[src/rtl/forwarding_hazard_controller.sv]
// Forwarding and load-use hazard controller for the EX-stage operand muxes.
// Tracks the EX, MEM and WB instructions' destination state in shadow slots,
// registers the ALU operand select codes one cycle ahead of EX, and issues a
// one-cycle stall on load-use with a saturating stall counter.
module forwarding_hazard_controller #(
    parameter int REG_ADDR_W = 5,
    parameter int CNT_W      = 16
) (
    input  logic                  clk,
    input  logic                  rst_n,
    input  logic                  id_valid,
    input  logic [REG_ADDR_W-1:0] id_rs,
    input  logic [REG_ADDR_W-1:0] id_rt,
    input  logic                  id_uses_rs,
    input  logic                  id_uses_rt,
    input  logic [REG_ADDR_W-1:0] id_rd,
    input  logic                  id_reg_write,
    input  logic                  id_mem_read,
    input  logic                  flush,
    output logic                  stall,
    output logic [1:0]            fwd_a_sel,
    output logic [1:0]            fwd_b_sel,
    output logic [CNT_W-1:0]      stall_count
);

    typedef struct packed {
        logic                  valid;
        logic [REG_ADDR_W-1:0] rd;
        logic                  reg_write;
        logic                  mem_read;
    } slot_t;

    localparam logic [1:0] SEL_RF   = 2'b00;
    localparam logic [1:0] SEL_EXM  = 2'b01;
    localparam logic [1:0] SEL_MWB  = 2'b10;
    localparam logic [1:0] SEL_ZERO = 2'b11;

    localparam logic [CNT_W-1:0] CNT_MAX = {CNT_W{1'b1}};

    slot_t            ex_q, ex_d;
    slot_t            mem_q, mem_d;
    slot_t            wb_q, wb_d;
    logic [1:0]       fwd_a_sel_q, fwd_a_sel_d;
    logic [1:0]       fwd_b_sel_q, fwd_b_sel_d;
    logic [CNT_W-1:0] stall_count_q, stall_count_d;
    logic             hazard;
    logic             rs_hit;
    logic             rt_hit;

    // Select code for one source operand: $0 always reads as constant zero,
    // then the youngest producer wins (EX slot before MEM slot).
    function automatic logic [1:0] select_code(
        input logic [REG_ADDR_W-1:0] src,
        input logic                  uses,
        input slot_t                 ex_s,
        input slot_t                 mem_s
    );
        logic [1:0] code;
        code = SEL_RF;
        if (src == '0) begin
            code = SEL_ZERO;
        end else if (!uses) begin
            code = SEL_RF;
        end else if (ex_s.valid && ex_s.reg_write && (ex_s.rd == src)) begin
            code = SEL_EXM;
        end else if (mem_s.valid && mem_s.reg_write && (mem_s.rd == src)) begin
            code = SEL_MWB;
        end
        return code;
    endfunction

    // Load-use detection against the load currently in EX; flush overrides.
    always_comb begin
        rs_hit = id_uses_rs && (id_rs == ex_q.rd);
        rt_hit = id_uses_rt && (id_rt == ex_q.rd);
        hazard = ex_q.valid && ex_q.mem_read && (ex_q.rd != '0) && (rs_hit || rt_hit);
        stall  = id_valid && hazard && !flush;
    end

    // Slot advance, EX load or bubble, select computation and stall counting.
    always_comb begin
        wb_d          = mem_q;
        mem_d         = ex_q;
        ex_d          = '0;
        fwd_a_sel_d   = SEL_RF;
        fwd_b_sel_d   = SEL_RF;
        stall_count_d = stall_count_q;

        if (id_valid && !stall && !flush) begin
            ex_d.valid     = 1'b1;
            ex_d.rd        = id_rd;
            ex_d.reg_write = id_reg_write;
            ex_d.mem_read  = id_mem_read;
            fwd_a_sel_d    = select_code(id_rs, id_uses_rs, ex_q, mem_q);
            fwd_b_sel_d    = select_code(id_rt, id_uses_rt, ex_q, mem_q);
        end

        if (stall && (stall_count_q != CNT_MAX)) begin
            stall_count_d = stall_count_q + CNT_W'(1);
        end
    end

    // State register with synchronous active-low reset clearing all in-flight state.
    always_ff @(posedge clk) begin
        if (!rst_n) begin
            ex_q          <= '0;
            mem_q         <= '0;
            wb_q          <= '0;
            fwd_a_sel_q   <= SEL_RF;
            fwd_b_sel_q   <= SEL_RF;
            stall_count_q <= '0;
        end else begin
            ex_q          <= ex_d;
            mem_q         <= mem_d;
            wb_q          <= wb_d;
            fwd_a_sel_q   <= fwd_a_sel_d;
            fwd_b_sel_q   <= fwd_b_sel_d;
            stall_count_q <= stall_count_d;
        end
    end

    assign fwd_a_sel   = fwd_a_sel_q;
    assign fwd_b_sel   = fwd_b_sel_q;
    assign stall_count = stall_count_q;

endmodule

[config.mk]
export PLATFORM = ihp-sg13g2
export DESIGN_NAME = forwarding_hazard_controller
export DESIGN_NICKNAME = d
export VERILOG_FILES = /design/src/rtl/forwarding_hazard_controller.sv
export SDC_FILE = /design/constraint.sdc
export NUM_CORES = 1
export LEC_CHECK = 0
export ABC_CLOCK_PERIOD_IN_PS = 1800
export BUFFER_PORTS_ARGS = -buffer_cell sg13g2_buf_1
export CAP_MARGIN = 20
export CORE_UTILIZATION = 50
export DETAILED_ROUTE_END_ITERATION = 10
export PLACE_DENSITY = 0.78
export SYNTH_ARGS = -nofsm -noshare
export SYNTH_HDL_FRONTEND = slang
export SYNTH_SLANG_ARGS = --single-unit
[constraint.sdc]
create_clock -name clk -period 1.8 [get_ports clk]
set_input_delay 0.54 -clock clk [delete_from_list [all_inputs] [get_ports clk]]
set_output_delay 0.54 -clock clk [all_outputs]
set_load 0.01 [all_outputs]
==> flow_metrics.py, run 1 <==
metrics = {
    "critical_path": {
        "worst_path_max_delay_cell": "or2_1",
        "cp.required_ns": 1.26,
        "crit_chain": "buf_1 > xor2_1 > nor3_2 > a22oi_1 > or2_1 > inv_1 > buf_2",
        "critPathKind": "in2out",
        "critPathMaxStageDelay_ns": 0.14,
        "r2r-end": "stall_count[10]",
        "critPathCaptureType": "primary output",
        "critPathArrivalTime_ns": 1.20,
        "cp-start-kind": "input pin",
        "r2r_setup_slack_ns": 0.41,
        "r2r_start": "ex_q[3]",
        "reg2regPathDepth": 7,
        "cp_max_fo": 2,
    },
    "place": {
        "dpl_cell_area_sq_um": 4160,
        "dp_hpwl_um": 4870,
        "port_buffers": 43,
        "place.gp.congestion": 0.479,
    },
    "die": {
        "tap-cell-count": 0,
        "boundaryPins": 44,
        "die_x_um": 119,
        "die_y_um": 119,
        "fp.dieArea_sq_um": 14100,
        "fp.coreArea_sq_um": 6630,
        "core.rowCount": 21,
        "start_util": 0.530,
    },
    "sta": {
        "finClkSkew_ns": 0.00702,
        "finalSetupTns_ns": 0,
        "drv_fanout": 0,
        "drv_slew": 0,
        "rsz0062_at_grt": "false",
        "fin_crit_sh": 0.968,
        "setup-violations-final": 0,
        "hold_viol": 0,
        "tightest_slew_ns": 0.285,
        "fmax_mhz": 574,
        "min_period_ns": 1.74,
        "relSlewSlack": 0.886,
    },
    "clocking": {
        "cts_tree": "built",
        "cts_made_buffers": 9,
        "clockBufferDepth": 2,
        "cts.root.buffer_cell": "buf_4",
        "cts-htree-levels": 3,
        "insertion_delay_ns": 0.22,
        "hold_buffers": 0,
        "clkSlewWorstSetupHoldPaths_ns": 0.04,
        "cts_sinks": 35,
    },
    "hold_path": {
        "hold_class": "reg2reg",
        "hold_end": "mem_q[1]",
        "worstHoldStart": "ex_q[1]",
        "hold_depth": 1,
    },
    "global_routing": {
        "grt-ovfl-total": 0,
        "grt_antenna_before_repair": 0,
        "first_global_vias": 1699,
        "grt_pass1_wl_um": 9940,
        "grt_max_degree": 9,
        "grt.total_usage": 0.0640,
    },
    "run_status": {
        "status": "completed",
    },
    "layout": {
        "drive_gt1_frac": 0.0631,
        "nFillCells": 351,
        "area_delta_synth_final_pct": 23.7,
        "nets": 337,
        "finalInstanceArea_sq_um": 4350,
        "antenna_cells": 0,
    },
    "synth": {
        "synth_top_area_cell": "dfrbpq_1",
        "synth_seq_area_share": 0.488,
        "syn_area_per_cell_sq_um": 16.7,
        "synthTopCellsByArea": "dfrbpq_1 49%, xor2_1 6.2%, and2_1 4.6%",
        "netlist_area_sq_um": 3510,
        "ys.flop_type": "dfrbpq_1",
        "synth_seq_cells": 35,
        "synth_top_area_share": 0.488,
        "syn_inst": 210,
        "ys_warn_count": 1,
        "netlist-cell-type-count": 32,
    },
    "power": {
        "power.share.combinational": 0.055,
        "powerDensity_nw_per_um2": 348,
        "p_seq_frac": 0.704,
        "vdd_drop_max_mv": 2.81,
        "clock_power_share": 0.242,
        "internal_power_w": 0.00128,
        "power.switching_w": 0.000229,
        "p_sw_frac": 0.151,
        "cellLeakagePower_nw": 155,
    },
    "detailed_routing": {
        "routed_wl_um": 5990,
        "routed_via_density": 5.15,
        "routedWlPerCell_um": 18.9,
        "drt-initial-drc-count": 74,
        "num_vias": 1633,
        "ant_nets": 0,
        "first_pass_iters": 4,
        "drc": 0,
    },
    "job": {
        "cap_violations": 0,
    },
}
==> registers in the layout (all words and copies together), names as in the netlist <==
| signal | flops |
|---|---|
| stall_count | 16 |
| ex_q | 8 |
| mem_q | 7 |
| fwd_b_sel | 2 |
| fwd_a_sel | 2 |
==> what timing repair did <==
item	4_1_cts	5_1_grt
setup buffers	0	1
pin swaps	0	3
endpoints found under the setup margin	1	1
cloned	0	0
gates resized for setup	1	3
==> worst max-delay path: cells and delay by family <==
| family | cells | cell delay [ns] |
|---|---|---|
| simple gates | 2 | 0.27 |
| buf+inv | 3 | 0.17 |
| compound gates | 1 | 0.12 |
| xor+xnor | 1 | 0.10 |
==> layout make-up <==
class | instances | area (sq um) | area share
sequential | 35 | 1710 | 0.394
multi-input combinational | 148 | 1630 | 0.375
timing repair buffer | 68 | 497 | 0.114
tie | 35 | 254 | 0.0584
clock buffer | 9 | 131 | 0.0300
inverter | 17 | 92.5 | 0.0213
clock inverter | 5 | 27.2 | 0.00626
==> cell usage in the layout, fill, tap and decap left out <==
cell	netlist	final
inv_1	17	22
mux2_1	8	8
and4_1	5	5
nand2_1	6	6
dfrbpq_1	35	35
nor4_1	6	6
nor3_1	10	7
tiehi	1	35
and2_1	18	18
a221oi_1	1	1
o21ai_1	9	9
a21oi_1	9	9
nor4_2	1	1
and3_1	2	2
nor2_1	21	21
buf_1	4	66
buf_2	4	2
a22oi_1	1	1
or3_2	1	1
buf_4	0	9
and4_2	1	1
nand4_1	11	11
xor2_1	15	15
nor2b_2	1	1
nand3_1	5	5
or3_1	6	6
nor2b_1	2	2
nand2b_1	1	1
nor3_2	1	4
nand2b_2	1	1
or2_1	1	1
xnor2_1	5	5
==> cells in the mapped netlist (all sizes together) (7+ instances only) <==
| library cell | count |
|---|---|
| dfrbpq | 35 |
| nor2 | 21 |
| buf | 9 |
| o21ai | 9 |
| mux2 | 8 |
| inv | 17 |
| nor3 | 11 |
| or3 | 7 |
| nor4 | 7 |
| nand4 | 11 |
| and2 | 18 |
| a21oi | 9 |
| xor2 | 15 |
==> metrics by stage <==
| step | utilization | total power (W) | worst slack [ns] | hold slack (ns) | instances |
|---|---|---|---|---|---|
| after detailed placement | 0.628 | 0.00116 | -0.0267 | 0.299 | 302 |
| final | 0.656 | 0.00151 | 0.0577 | 0.312 | 317 |
| after CTS | 0.652 | 0.00153 | 0.0181 | 0.307 | 316 |
| after global placement | 0.628 | 0.00115 | 0.0183 | 0.298 | 302 |
| after floorplan | - | 0.00112 | 0.0307 | 0.275 | 244 |
| after global routing | 0.656 | 0.00158 | 0.00217 | 0.325 | 317 |
==> metal layers <==
metal	wire length [um]	up-vias	GRT usage
Metal5	0	-	0
Metal4	172	0	0
Metal3	2540	38	0.0952
Metal2	3280	667	0.170
Metal1	-	928	-
==> worst max-delay path by stage <==
| stage | from | endpoint | cells past startpoint |
|---|---|---|---|
| finish | id_rs[1] | stall | 7 |
| detailed placement | id_rt[2] | stall | 7 |
| CTS | id_rt[2] | stall | 7 |
| floorplan | id_rt[2] | stall | 7 |
| global route | id_rs[4] | stall | 7 |
| global placement | id_rt[2] | stall | 7 |
==> power groups by stage <==
stage	sequential (W)	clock, W	combinational (W)
after CTS	0.00106	0.000381	0.0000803
after global placement	0.00108	0	0.0000763
after global routing	0.00106	0.000420	0.0000935
after detailed placement	0.00108	0	0.0000793
final	0.00106	0.000366	0.0000831
after floorplan	0.00108	0	0.0000470
==> kinds of logic after synthesis <==
kind of cell           Yosys count  share of synthesized area
multiplexers                     8                     0.0413
flip-flops                      35                      0.488
XOR/XNOR                        20                     0.0826
AO/OA/AOI/OAI                   20                     0.0537
other                            1                    0.00207
buffers and inverters           26                     0.0516
AND/OR/NAND/NOR                100                      0.281
No activity file was read; power rests on OpenSTA's default activity.
==> run 2, diff against run 1 <==
==> constraint.sdc (replaced) <==
create_clock -name clk -period 1.8 [get_ports clk]
set_input_delay 0.09 -clock clk [delete_from_list [all_inputs] [get_ports clk]]
set_output_delay 0.09 -clock clk [all_outputs]
set_load 0.01 [all_outputs]
==> flow_metrics.py, run 2 (synthesis results as in run 1) <==
metrics = {
    "detailed_routing": {
        "first_pass_iters": 4,
        "drt-initial-drc-count": 75,
        "routed_via_density": 5.30,
        "routedWlPerCell_um": 19.5,
        "num_vias": 1618,
        "routed_wl_um": 5950,
        "drc": 0,
        "ant_nets": 0,
    },
    "die": {
        "fp.dieArea_sq_um": 14100,
        "tap-cell-count": 0,
        "core.rowCount": 21,
        "die_x_um": 119,
        "boundaryPins": 44,
        "die_y_um": 119,
        "fp.coreArea_sq_um": 6630,
        "start_util": 0.530,
    },
    "layout": {
        "final_cells": 305,
        "area_delta_synth_final_pct": 21.8,
        "finalInstanceArea_sq_um": 4280,
        "nets": 325,
        "layout_commonest_cell": "buf_1",
        "final_util": 0.646,
        "drive_gt1_frac": 0.0492,
        "layout_common_cells": "51 x buf_1, 35 x dfrbpq_1, 35 x tiehi, 22 x inv_1, 21 x nor2_1",
        "antenna_cells": 0,
        "largest_register_ffs": 16,
    },
    "clocking": {
        "cts-htree-levels": 3,
        "clockBufferDepth": 2,
        "cts_setup_buffers": 0,
        "clkSlewWorstSetupHoldPaths_ns": 0.04,
        "insertion_delay_ns": 0.23,
        "cts_sinks": 35,
        "cts_made_buffers": 9,
        "cts_tree": "built",
        "cts.root.buffer_cell": "buf_4",
        "hold_buffers": 4,
        "cts_resized": 0,
    },
    "critical_path": {
        "reg2regPathDepth": 7,
        "cp.required_ns": 1.91,
        "startpoint": "ex_q[3]",
        "critPathCaptureType": "register",
        "cp-start-kind": "register",
        "critPathKind": "reg2reg",
        "r2r_start": "ex_q[3]",
        "critPathArrivalTime_ns": 1.51,
        "cp_max_fo": 8,
    },
    "place": {
        "dp_hpwl_um": 4730,
        "dp_cells": 286,
        "place.gp.congestion": 0.471,
        "port_buffers": 43,
        "dpl_cell_area_sq_um": 4040,
    },
    "hold_path": {
        "worstHoldStart": "id_rd[2]",
        "hold_depth": 3,
        "hold_class": "in2reg",
    },
    "global_routing": {
        "grt.total_usage": 0.0649,
        "grt-ovfl-total": 0,
        "grt_antenna_before_repair": 0,
        "first_global_vias": 1681,
        "grt_pass1_wl_um": 10200,
        "grt_max_degree": 9,
    },
    "sta": {
        "rsz0062_at_grt": "false",
        "finalSetupTns_ns": 0,
        "setup-violations-final": 0,
        "tightest_slew_ns": 0.274,
        "relSlewSlack": 0.891,
        "hold_viol": 0,
        "finClkSkew_ns": 0.00693,
        "drv_slew": 0,
        "drv_fanout": 0,
        "fmax_mhz": 716,
        "fin_crit_sh": 0.776,
        "min_period_ns": 1.40,
    },
    "power": {
        "fin_total_pwr_w": 0.00152,
        "cellLeakagePower_nw": 162,
        "vdd_drop_max_mv": 3.60,
        "powerDensity_nw_per_um2": 355,
    },
    "run_status": {
        "status": "completed",
    },
    "job": {
        "cap_violations": 0,
    },
}
-- run 2: worst max-delay path, stage by stage, from the launching register on --
cell and delay (ns):
dfrbpq_1 0.22, xor2_1 0.13, nor3_2 0.14, a22oi_1 0.15, buf_1 0.16, buf_1 0.15
nor3_1 0.14, mux2_1 0.19
-- run 2: layout make-up --
class                           count  area [sq um]
Fill cell                         357          2350
Inverter                           17          92.5
Clock buffer                        9           131
Timing Repair Buffer               56           452
Tie cell                           35           254
Multi-Input combinational cell    148          1610
Sequential cell                    35          1710
Clock inverter                      5          27.2
-- run 2: worst paths after layout --
| path | slack (ns) | end |
|---|---|---|
| worst max register to register | 0.40 | stall_count[3] |
| worst min register to register | 0.31 | mem_q[1] |
| worst max-delay path | 0.40 | stall_count[3] |
| worst min-delay path | 0.01 | ex_q[4] |
-- run 2: layer usage --
layer	share of wire	wire length, um	GRT usage	vias up
Metal5	0.0020	12	0	-
Metal4	0.031	186	0	2
Metal3	0.44	2600	0.0992	46
Metal2	0.53	3160	0.169	670
Metal1	-	-	-	900
-- run 2: where the power goes --
part / switching (W) / total, W / internal, W
clock: 0.000185 / 0.000376 / 0.000191
sequential: 0.00000452 / 0.00106 / 0.00106
combinational: 0.0000465 / 0.0000804 / 0.0000338
total: 0.000236 / 0.00152 / 0.00128
-- run 2: stage by stage --
stage | hold slack (ns) | setup WS (ns)
CTS | 0.000658 | 0.388
global route | 0.00248 | 0.201
global placement | 0.232 | 0.445
finish | 0.00985 | 0.403
detailed placement | 0.235 | 0.414
floorplan | 0.174 | 0.588
==> run 3, diff against run 2 <==
--- a/config.mk
+++ b/config.mk
@@ -5,7 +5,7 @@
 export SDC_FILE = /design/constraint.sdc
 export NUM_CORES = 1
 export LEC_CHECK = 0
-export ABC_CLOCK_PERIOD_IN_PS = 1800
+export ABC_CLOCK_PERIOD_IN_PS = 1100
 export BUFFER_PORTS_ARGS = -buffer_cell sg13g2_buf_1
 export CAP_MARGIN = 20
 export CORE_UTILIZATION = 50
==> constraint.sdc (replaced) <==
create_clock -name clk -period 1.1 [get_ports clk]
set_input_delay 0.055 -clock clk [delete_from_list [all_inputs] [get_ports clk]]
set_output_delay 0.055 -clock clk [all_outputs]
set_load 0.01 [all_outputs]
==> flow_metrics.py, run 3 (synthesis results as in run 1) <==
metrics = {
    "clocking": {
        "cts_tree": "built",
        "cts_made_buffers": 9,
        "cts_sinks": 35,
        "insertion_delay_ns": 0.22,
        "clkSlewWorstSetupHoldPaths_ns": 0.04,
        "cts-htree-levels": 3,
        "cts.root.buffer_cell": "buf_4",
        "clockBufferDepth": 2,
    },
    "power": {
        "power.share.combinational": 0.067,
        "powerDensity_nw_per_um2": 522,
        "vdd_drop_max_mv": 3.68,
        "fin_total_pwr_w": 0.00256,
        "p_sw_frac": 0.161,
        "clock_power_share": 0.252,
        "cellLeakagePower_nw": 134,
        "p_seq_frac": 0.680,
        "power.switching_w": 0.000412,
        "internal_power_w": 0.00215,
    },
    "detailed_routing": {
        "routedWlPerCell_um": 19.9,
        "routed_via_density": 5.06,
        "drt-initial-drc-count": 106,
        "drc": 0,
        "ant_nets": 0,
        "num_vias": 1833,
        "first_pass_iters": 4,
        "routed_wl_um": 7220,
    },
    "critical_path": {
        "critPathKind": "reg2reg",
        "startpoint": "ex_q[5]",
        "cp-start-kind": "register",
        "critPathMaxStageDelay_ns": 0.20,
        "r2r_start": "ex_q[5]",
        "cp_max_fo": 5,
        "critPathCapture": "stall_count[13]",
        "r2r-end": "stall_count[13]",
        "r2r_setup_slack_ns": -0.16,
        "worst_path_max_delay_cell": "dfrbpq_2",
        "critPathArrivalTime_ns": 1.36,
        "reg2regPathDepth": 7,
        "cp.required_ns": 1.20,
        "critPathCaptureType": "register",
        "crit_chain": "xor2_1 > nor3_2 > a22oi_1 > buf_4 > buf_8 > nor4_2 > mux2_1",
    },
    "die": {
        "boundaryPins": 44,
        "core.rowCount": 21,
        "start_util": 0.530,
        "die_x_um": 119,
        "fp.coreArea_sq_um": 6630,
        "fp.dieArea_sq_um": 14100,
        "tap-cell-count": 0,
        "die_y_um": 119,
    },
    "layout": {
        "nets": 380,
        "layout_commonest_cell": "buf_1",
        "layout_common_cells": "94 x buf_1, 35 x tiehi, 23 x dfrbpq_1, 21 x inv_1, 21 x nor2_1",
        "drive_gt1_frac": 0.144,
        "nFillCells": 308,
        "largest_register_ffs": 16,
        "area_delta_synth_final_pct": 39.4,
        "antenna_cells": 0,
    },
    "sta": {
        "rsz0062_at_grt": "true",
        "fin_crit_sh": 1.14,
        "finClkSkew_ns": 0.00611,
        "min_period_ns": 1.26,
        "fmax_mhz": 796,
        "drv_fanout": 0,
        "finalSetupTns_ns": -2.68,
        "setup_ws_ns": -0.156,
        "drv_slew": 0,
        "hold_viol": 0,
        "tightest_slew_ns": 0.281,
        "relSlewSlack": 0.888,
        "setup-violations-final": 29,
    },
    "job": {
        "cap_violations": 0,
    },
    "global_routing": {
        "grt_max_degree": 9,
        "grt_antenna_before_repair": 0,
        "grt.total_usage": 0.0735,
        "first_global_vias": 1890,
        "grt_pass1_wl_um": 11400,
        "grt-ovfl-total": 0,
    },
    "place": {
        "place.gp.congestion": 0.474,
        "dp_hpwl_um": 5730,
        "place_ws_ns": -0.134,
        "port_buffers": 43,
    },
    "run_status": {
        "violations": "setup timing",
        "status": "finished, violations left",
    },
    "hold_path": {
        "hold_class": "in2reg",
    },
}
[run 3: cell types whose count changed in the layout (fill, tap and decap cells not counted), sizes merged]
cell	previous run	this run
buf	60	115
dlygate4sd3	5	7
[run 3: worst max-delay path, delay by kind of cell, from the launching register on]
family                    cells  cell delay [ns]
and+or+nand+nor               2             0.26
DFF                           1             0.20
buffers and inverters         2             0.20
muxes                         1             0.20
AOI/OAI and AO/OA             1             0.15
xor gates and xnor gates      1             0.12
[run 3: cell type report]
cell class                      instances  area (sq um)  area share
Timing Repair Buffer                  111           942       0.192
Sequential cell                        35          1740       0.354
Multi-Input combinational cell        148          1700       0.347
Inverter                               17          94.3      0.0193
Tie cell                               35           254      0.0518
Clock inverter                          5          27.2     0.00555
Clock buffer                           11           145      0.0296
[run 3: power by group through the flow]
stage | clock network, W | registers [W] | logic, W
global route | 0.000718 | 0.00174 | 0.000191
detailed placement | 0 | 0.00176 | 0.000142
finish | 0.000646 | 0.00174 | 0.000172
global placement | 0 | 0.00176 | 0.000137
CTS | 0.000662 | 0.00174 | 0.000163
floorplan | 0 | 0.00176 | 0.0000789
[run 3: worst min path at each step]
| stage | slack, ns | cells past startpoint | from | endpoint |
|---|---|---|---|---|
| floorplan | 0.14 | 2 | id_mem_read | ex_q[0] |
| global placement | 0.20 | 3 | id_reg_write | ex_q[1] |
| detailed placement | 0.20 | 3 | id_reg_write | ex_q[1] |
| CTS | 0.05 | 3 | id_uses_rs | fwd_a_sel[0] |
| global route | 0.08 | 3 | id_uses_rs | fwd_a_sel[0] |
| finish | 0.07 | 3 | id_uses_rs | fwd_a_sel[0] |
[run 3: timing repair]
item,CTS,global route
pin swaps,14,9
gates resized for setup,10,11
setup buffers,4,4
endpoints found under the setup margin,28,29
hold buffers,7,0
endpoints found under the hold margin,7,0
[run 3: routing by layer]
layer | share of wire | track usage | up-vias | wire, um
Metal3 | 0.41 | 0.105 | 42 | 2940
Metal4 | 0.034 | 0.000672 | 0 | 247
Metal2 | 0.56 | 0.200 | 782 | 4030
Metal5 | 0 | 0 | - | 0
Metal1 | - | - | 1009 | -
[run 3: through the flow]
stage,instance area [sq um],util,hold WS [ns],std cells
after global placement,4440,0.670,0.196,331
after detailed placement,4440,0.670,0.200,331
after CTS,4810,0.726,0.0509,358
after global routing,4900,0.739,0.0838,362
final,4900,0.739,0.0730,362
after floorplan,3830,-,0.139,244
